File: src/rtl/aibndaux_actred_cfg_rx.sv
// Captures one actred shift-enable word from the serial redundancy chain and holds it for the
// downstream shift-enable chain. Define AIBNDAUX_ACTRED_PARITY_EN to add an even-parity bit.
module aibndaux_actred_cfg_rx #(
   parameter int unsigned DATA_W  = 16,
   parameter int unsigned TMO_CNT = 255
) (
   input  logic              clk,
   input  logic              dig_rstb,
   input  logic              actred_chain_in,
   input  logic              capture_en,
   output logic [DATA_W-1:0] actred_shiften_vec,
   output logic              capture_busy,
   output logic              capture_done,
   output logic              capture_err,
   output logic [1:0]        err_code
);

   localparam int unsigned BitW = $clog2(DATA_W) + 1;
   localparam logic [7:0] TmoLast = 8'(TMO_CNT);
   localparam logic [BitW-1:0] BitLast = BitW'(DATA_W - 1);

   localparam logic [1:0] ErrNone  = 2'b00;
   localparam logic [1:0] ErrTmo   = 2'b01;
   localparam logic [1:0] ErrFrame = 2'b11;
`ifdef AIBNDAUX_ACTRED_PARITY_EN
   localparam logic [1:0] ErrPar   = 2'b10;
`endif

   typedef enum logic [2:0] {
      StIdle, StWaitStart, StShift, StPar, StStop, StDone, StErr
   } state_e;

   state_e            state_q, state_d;
   logic              sync1_q, sync_q, prev_q;
   logic [7:0]        tmo_q, tmo_d;
   logic [BitW-1:0]   bit_q, bit_d;
   logic [DATA_W-1:0] shreg_q, shreg_d;
   logic [DATA_W-1:0] vec_q, vec_d;
   logic [1:0]        err_q, err_d;
   logic              busy_q, done_q, errf_q;
`ifdef AIBNDAUX_ACTRED_PARITY_EN
   logic              par_bad_q, par_bad_d;
`endif

   always_comb begin
      state_d = state_q;
      tmo_d   = tmo_q;
      bit_d   = bit_q;
      shreg_d = shreg_q;
      vec_d   = vec_q;
      err_d   = err_q;
`ifdef AIBNDAUX_ACTRED_PARITY_EN
      par_bad_d = par_bad_q;
`endif
      case (state_q)
         StIdle: begin
            if (capture_en) begin
               state_d = StWaitStart;
               tmo_d   = '0;
            end
         end
         StWaitStart: begin
            if (!capture_en) begin
               state_d = StIdle;
            end else if (sync_q && !prev_q) begin
               state_d = StShift;
               bit_d   = '0;
            end else begin
               tmo_d = tmo_q + 8'd1;
               if (tmo_d == TmoLast) begin
                  state_d = StErr;
                  err_d   = ErrTmo;
               end
            end
         end
         StShift: begin
            if (!capture_en) begin
               state_d = StIdle;
            end else begin
               // LSB first: after DATA_W shifts the first bit sits in bit 0
               shreg_d = {sync_q, shreg_q[DATA_W-1:1]};
               bit_d   = bit_q + BitW'(1);
               if (bit_q == BitLast) begin
`ifdef AIBNDAUX_ACTRED_PARITY_EN
                  state_d = StPar;
`else
                  state_d = StStop;
`endif
               end
            end
         end
`ifdef AIBNDAUX_ACTRED_PARITY_EN
         StPar: begin
            if (!capture_en) begin
               state_d = StIdle;
            end else begin
               par_bad_d = ^{shreg_q, sync_q};
               state_d   = StStop;
            end
         end
`endif
         StStop: begin
            // Not abortable; framing outranks parity
            if (sync_q) begin
               state_d = StErr;
               err_d   = ErrFrame;
            end
`ifdef AIBNDAUX_ACTRED_PARITY_EN
            else if (par_bad_q) begin
               state_d = StErr;
               err_d   = ErrPar;
            end
`endif
            else begin
               state_d = StDone;
               vec_d   = shreg_q;
            end
         end
         StDone, StErr: begin
            if (!capture_en) begin
               state_d = StIdle;
               err_d   = ErrNone;
            end
         end
         default: state_d = StIdle;
      endcase
   end

   always_ff @(posedge clk or negedge dig_rstb) begin
      if (!dig_rstb) begin
         sync1_q <= 1'b0;
         sync_q  <= 1'b0;
         prev_q  <= 1'b0;
         state_q <= StIdle;
         tmo_q   <= '0;
         bit_q   <= '0;
         shreg_q <= '0;
         vec_q   <= '0;
         err_q   <= ErrNone;
         busy_q  <= 1'b0;
         done_q  <= 1'b0;
         errf_q  <= 1'b0;
`ifdef AIBNDAUX_ACTRED_PARITY_EN
         par_bad_q <= 1'b0;
`endif
      end else begin
         sync1_q <= actred_chain_in;
         sync_q  <= sync1_q;
         prev_q  <= sync_q;
         state_q <= state_d;
         tmo_q   <= tmo_d;
         bit_q   <= bit_d;
         shreg_q <= shreg_d;
         vec_q   <= vec_d;
         err_q   <= err_d;
         // Status flags follow the next state so they are valid on entry
         busy_q  <= state_d inside {StWaitStart, StShift, StPar, StStop};
         done_q  <= (state_d == StDone);
         errf_q  <= (state_d == StErr);
`ifdef AIBNDAUX_ACTRED_PARITY_EN
         par_bad_q <= par_bad_d;
`endif
      end
   end

   assign actred_shiften_vec = vec_q;
   assign capture_busy       = busy_q;
   assign capture_done       = done_q;
   assign capture_err        = errf_q;
   assign err_code           = err_q;

endmodule

File: config.mk
export PLATFORM = ihp-sg13g2
export DESIGN_NAME = aibndaux_actred_cfg_rx
export DESIGN_NICKNAME = d
export VERILOG_FILES = /design/src/rtl/aibndaux_actred_cfg_rx.sv
export SDC_FILE = /design/constraint.sdc
export NUM_CORES = 1
export LEC_CHECK = 0
export BUFFER_PORTS_ARGS = -buffer_cell sg13g2_buf_4
export CORE_UTILIZATION = 25
export CTS_CLUSTER_SIZE = 7
export DETAILED_ROUTE_END_ITERATION = 6
export PLACE_DENSITY_LB_ADDON = 0.2
export SETUP_SLACK_MARGIN = 0.2
export SLEW_MARGIN = 20
export SYNTH_ARGS = -nofsm -noshare
export SYNTH_HDL_FRONTEND = slang
export SYNTH_SLANG_ARGS = --single-unit
File: constraint.sdc
create_clock -name clk -period 1 [get_ports clk]
set_input_delay 0.15 -clock clk [delete_from_list [all_inputs] [get_ports clk]]
set_output_delay 0.15 -clock clk [all_outputs]
set_load 0.005 [all_outputs]
[Word-level counts from Yosys, hierarchy flattened]
Index checks and enable logic that the tools add are counted.
Storage, ports and cells
  bits in registers: 56
  latch bits: 0
  RAM bits: 0
  bits in read-only memories: 0
  input bits: 4
  output and inout bits: 21
  logic and storage cells: 72
  memories: 0
Operators by class
  $add $sub $neg: 2
  multiply operators: 0
  divide/modulo/power cells: 0
  magnitude comparators: 0
  eq/ne operators: 21
  shifts and indexed selects: 0
  multiplexer cells: 23
  bitwise operators: 1
  reduce and logical (&&, ||, !) cells: 13
Operators with widths (count)
  $mux W8: 3
  $mux W3: 7
  $eq A3 B3 Y1 const B: 6
  $ne A2 B2 Y1 const B: 8
  $pmux W8 S2: 1
  $mux W5: 3
  $pmux W3 S5: 1
  $mux W2: 6
  $pmux W5 S2: 1
  $eq A3 B2 Y1 const B: 3
  $add A8 B1 Y8 const B: 1
  $eq A8 B8 Y1 const B: 1
  $reduce_and A4 Y1: 2
  $eq A3 B1 Y1 const B: 2
  $pmux W2 S3: 1
  $reduce_and A6 Y1: 1
  $add A5 B1 Y5 const B: 1
  $eq A5 B4 Y1 const B: 1
  $reduce_and A2 Y1: 2
  $reduce_bool A2 Y1: 2
  $reduce_bool A4 Y1: 1
  $logic_not A3 Y1: 1
  $reduce_bool A3 Y1: 1
  $reduce_or A2 Y1: 1
  other kinds (3): 3

[Longest topological paths before layout]
  word-level depth: 8
  gate-level depth with buffers: 6
  depth with buffers taken out: 5

[Worst setup path before layout]
No wires, ideal clock.
  kind: reg-to-reg
  start point: reg tmo_q[2]
  end point: reg err_q[0], in the netlist err_code[0]
  library setup time: 0.122 ns
  arrival: 0.876 ns
  slack: 0.002 ns
  stages on the path, launching flop included: 6
  buffers on the path: 0
  clock period less this slack: 0.998 ns
  path through: dfrbpq_1 nand3_1 nor4_2 nand3b_1 a22oi_1 mux2_1
Between the ends
  word-level cells in the longest chain between the ends: 4
Ends and longest elaborated chain
  start, declared: line 35  | logic [7:0] tmo_q, tmo_d;
  start signal, assigned: line 151  | tmo_q <= tmo_d;
  $add A8 B1 Y8: line 69  | tmo_d = tmo_q + 8'd1;
  $eq A8 B8 Y1: line 70  | if (tmo_d == TmoLast) begin
  $ne A2 B2 Y1 (no source line)
  $reduce_and A6 Y1 (no source line)
  end signal, assigned: line 139  | err_q <= ErrNone;
  end signal, assigned: line 155  | err_q <= err_d;
  end, declared: line 39  | logic [1:0] err_q, err_d;
No other way between the ends.
A chain may end at the register's enable or synchronous reset.

[Worst setup path in the final report]
  start point: reg state_q[0]
  end point: reg err_q[0], in the netlist err_code[0]
Between the ends
  word-level cells in the longest chain between the ends: 4
  elaborated cells on any way between the ends: 13
Ends and longest elaborated chain
  start, declared: line 33  | state_e state_q, state_d;
  start signal, assigned: line 134  | state_q <= StIdle;
  start signal, assigned: line 150  | state_q <= state_d;
  $eq A3 B3 Y1: line 55  | case (state_q)
  $reduce_or A2 Y1: line 55
  $ne A2 B2 Y1 (no source line) / $reduce_bool A3 Y1 (equally long branches)
  $reduce_and A6 Y1 (no source line)
Parallel ways exist; a longest one is shown, timed or not.

==> results.toml <==
[critical_path]
worst_setup_path_end_kind = "register"
cp-startpoint = "state_q[0]$_DFF_PN0_"
cp-start-kind = "register"
slowest_stage = "dfrbpq_2"
cp_max_fo = 5
critPathMaxStageDelay_ns = 0.23
critPathKind = "reg2reg"
worstPathRequired_ns = 1.12
r2r_end = "err_code[0]$_DFFE_PN0P_"
cpMostUsedCell = "a22oi_1"
r2r_cells = 6
worst-endpoint-arrival_ns = 1.14
r2r_start = "state_q[0]$_DFF_PN0_"
reg2reg_setup_slack_ns = -0.01
path_cells = "buf_2, nor2b_1, a22oi_1, or2_1, a22oi_1, mux2_1"

[layout]
drive_gt1_frac = 0.279
synthToLayoutAreaGrowth_pct = 30.6
diodes = 0
fin_util = 0.332
stdcell_count = 312
nNetsFinal = 311
final_cell_mix = "buf_1, dfrbpq_1, buf_4"
final_common_cell = "buf_1"

[yosys]
yosysSeqAreaShare = 0.611
syn_area_per_cell_um2 = 22.3
synth_top_area_cell = "dfrbpq_1"
synth_area_um2 = 4490
synth_seq_cells = 56
synth.lib_cells_used.distinct = 33
synth.area.top_cells = "dfrbpq_1, mux2_1, nor2_1"
yosysWarningCount = 1
synth_fp_nets = 205
yosys_most_used_dff = "dfrbpq_1"
synthCells = 201
synth_top_area_share = 0.611

[routing]
via_per_inst = 5.61
drcViolationCount = 0
first_iter_violations = 76
drtPass1Iterations = 4
routedWlPerCell_um = 24.6
totalWireLength_um = 7670
via_count = 1751
antenna_left = 0

[power]
p_sw_uw = 978
netSwitchingFraction = 0.190
internal_power_uw = 4170
power_frac_seq = 0.648
powerDensity_nw_per_um2 = 878
peakVddDrop_uv = 12400
p_leak_uw = 0.775
combPwrFrac = 0.177
total_power_uw = 5150
power.share.clock = 0.176

[sta]
fin_crit_sh = 1.01
hold_viol_final = 0
setup_violations = 3
drv_fanout = 0
finClkSkew_ns = 0.00685
worst_slack_ns = -0.0141
rsz0062_at_grt = "true"
fin_crit_ns = 1.01
slew_viol_final = 0
slew_headroom = 0.909
fmax_mhz = 986
worstMarginPinSlew_ns = 0.229

[clocking]
cts.sinks = 56
clk_latency_ns = 0.24
clockRootBuffer = "buf_4"
cts_tree = "built"
numCtsBuffers = 9
ctsHtreeMaxLevel = 3
cts.clk_slew.worst_paths_ns = 0.06
cts_buffer_depth = 2

[placed_design]
dp_hpwl_um = 5670
dp.cells = 273
portBuffers = 24
gp_congestion = 0.452

[grt]
grt_util_all_layers = 0.0383
antenna_found_initial = 0
grt_pass1_vias = 1895
gr-total-overflow = 0
grt_pass1_wl_um = 12300
grt_start_max_net_pins = 9

[floorplanning]
die_w_um = 169
ioPinCount = 25
num_rows = 35
core_um2 = 17700
dieArea_um2 = 28600
nWellTaps = 0
die_h_um = 169
start_util = 0.254

[outcome]
status = "finished with violations"
violations = "setup timing"

[worst_hold_path]
holdCritPathClass = "in2async"

[flow_run]
drv_cap = 0
==> final cells by class <==
type / count / area [µm²]
sequential: 56 / 2750
timing repair buffer: 101 / 1230
inverter: 6 / 38.1
clock buffer: 16 / 181
multi-input combinational: 133 / 1660
fill: 1137 / 11800
==> how the worst max path moves through the flow <==
stage | to | slack (ns) | cells after the start
detailed placement | err_code[0]$_DFFE_PN0P_ | -0.02 | 5
global route | err_code[0]$_DFFE_PN0P_ | -0.13 | 5
global placement | tmo_q[4]$_DFFE_PN0P_ | -0.03 | 7
floorplan | err_code[0]$_DFFE_PN0P_ | 0.005 | 5
CTS | err_code[0]$_DFFE_PN0P_ | -0.03 | 5
finish | err_code[0]$_DFFE_PN0P_ | -0.01 | 6
==> cells in the mapped netlist, types with 2 or more instances <==
cell type and number:
a21o_1 2, a21oi_1 3, a221oi_1 2, a22oi_1 2
and4_1 2, buf_2 2, buf_4 2, buf_8 2
dfrbpq_1 56, inv_1 6, mux2_1 34, nand2_1 9
nand2b_1 6, nand2b_2 2, nand3_1 7, nand3b_1 6
nand4_1 3, nor2_1 18, nor2b_1 4, nor3_1 3
nor3_2 2, o21ai_1 12, xnor2_1 3, xor2_1 4
==> stage by stage <==
stage | hold WS (ns) | setup slack (ns) | setup TNS [ns] | instance area [µm²]
global placement | 0.187 | -0.0262 | -0.0488 | 5290
finish | 0.128 | -0.0141 | -0.0245 | 5860
global route | 0.105 | -0.129 | -1.38 | 5860
CTS | 0.122 | -0.0312 | -0.0312 | 5780
detailed placement | 0.187 | -0.0245 | -0.0299 | 5290
floorplan | 0.182 | 0.00514 | 0 | 4590
==> metal layers <==
| metal | wire, µm | global-route usage |
|---|---|---|
| Metal2 | 4250 | 0.0977 |
| Metal3 | 3330 | 0.0599 |
| Metal4 | 91 | 0 |
| Metal5 | 1 | 0 |
==> state kept, by name (all words and copies together) (netlist names) <==
signal	count
bit_q	5
err_code	2
state_q	3
sync_q	1
shreg_q	16
capture_err	1
capture_done	1
actred_shiften_vec	16
prev_q	1
sync1_q	1
tmo_q	8
capture_busy	1
==> kinds of logic (layout without fill, tap and decap cells) <==
kind of cell | after synthesis | after routing | synth area share
AO/OA/AOI/OAI | 21 | 21 | 0.0473
XOR/XNOR | 7 | 7 | 0.0226
buffers and inverters | 12 | 123 | 0.0283
flip-flops | 56 | 56 | 0.611
multiplexers | 34 | 34 | 0.137
AND/OR/NAND/NOR | 71 | 71 | 0.154
==> timing repair <==
item	4_1_cts	5_1_grt
endpoints found under the setup margin	52	52
pin swaps	25	17
setup buffers	14	8
hold endpoints to repair	1	0
hold buffers	1	0
resized for setup	31	4
==> power groups by stage <==
stage	Combinational (µW)	Sequential (µW)	Clock, µW
floorplan	402	3380	0
global placement	693	3380	0
detailed placement	694	3380	0
CTS	870	3340	943
global route	997	3350	1030
finish	909	3340	904
==> worst max-delay path, delay by kind of cell, from the launching register on <==
family          cells  cell delay, ns
flops               1            0.23
mux                 1            0.18
simple gates        2            0.19
compound gates      2            0.20
buf+inv             1            0.10
(Power assumes the default switching activity.)
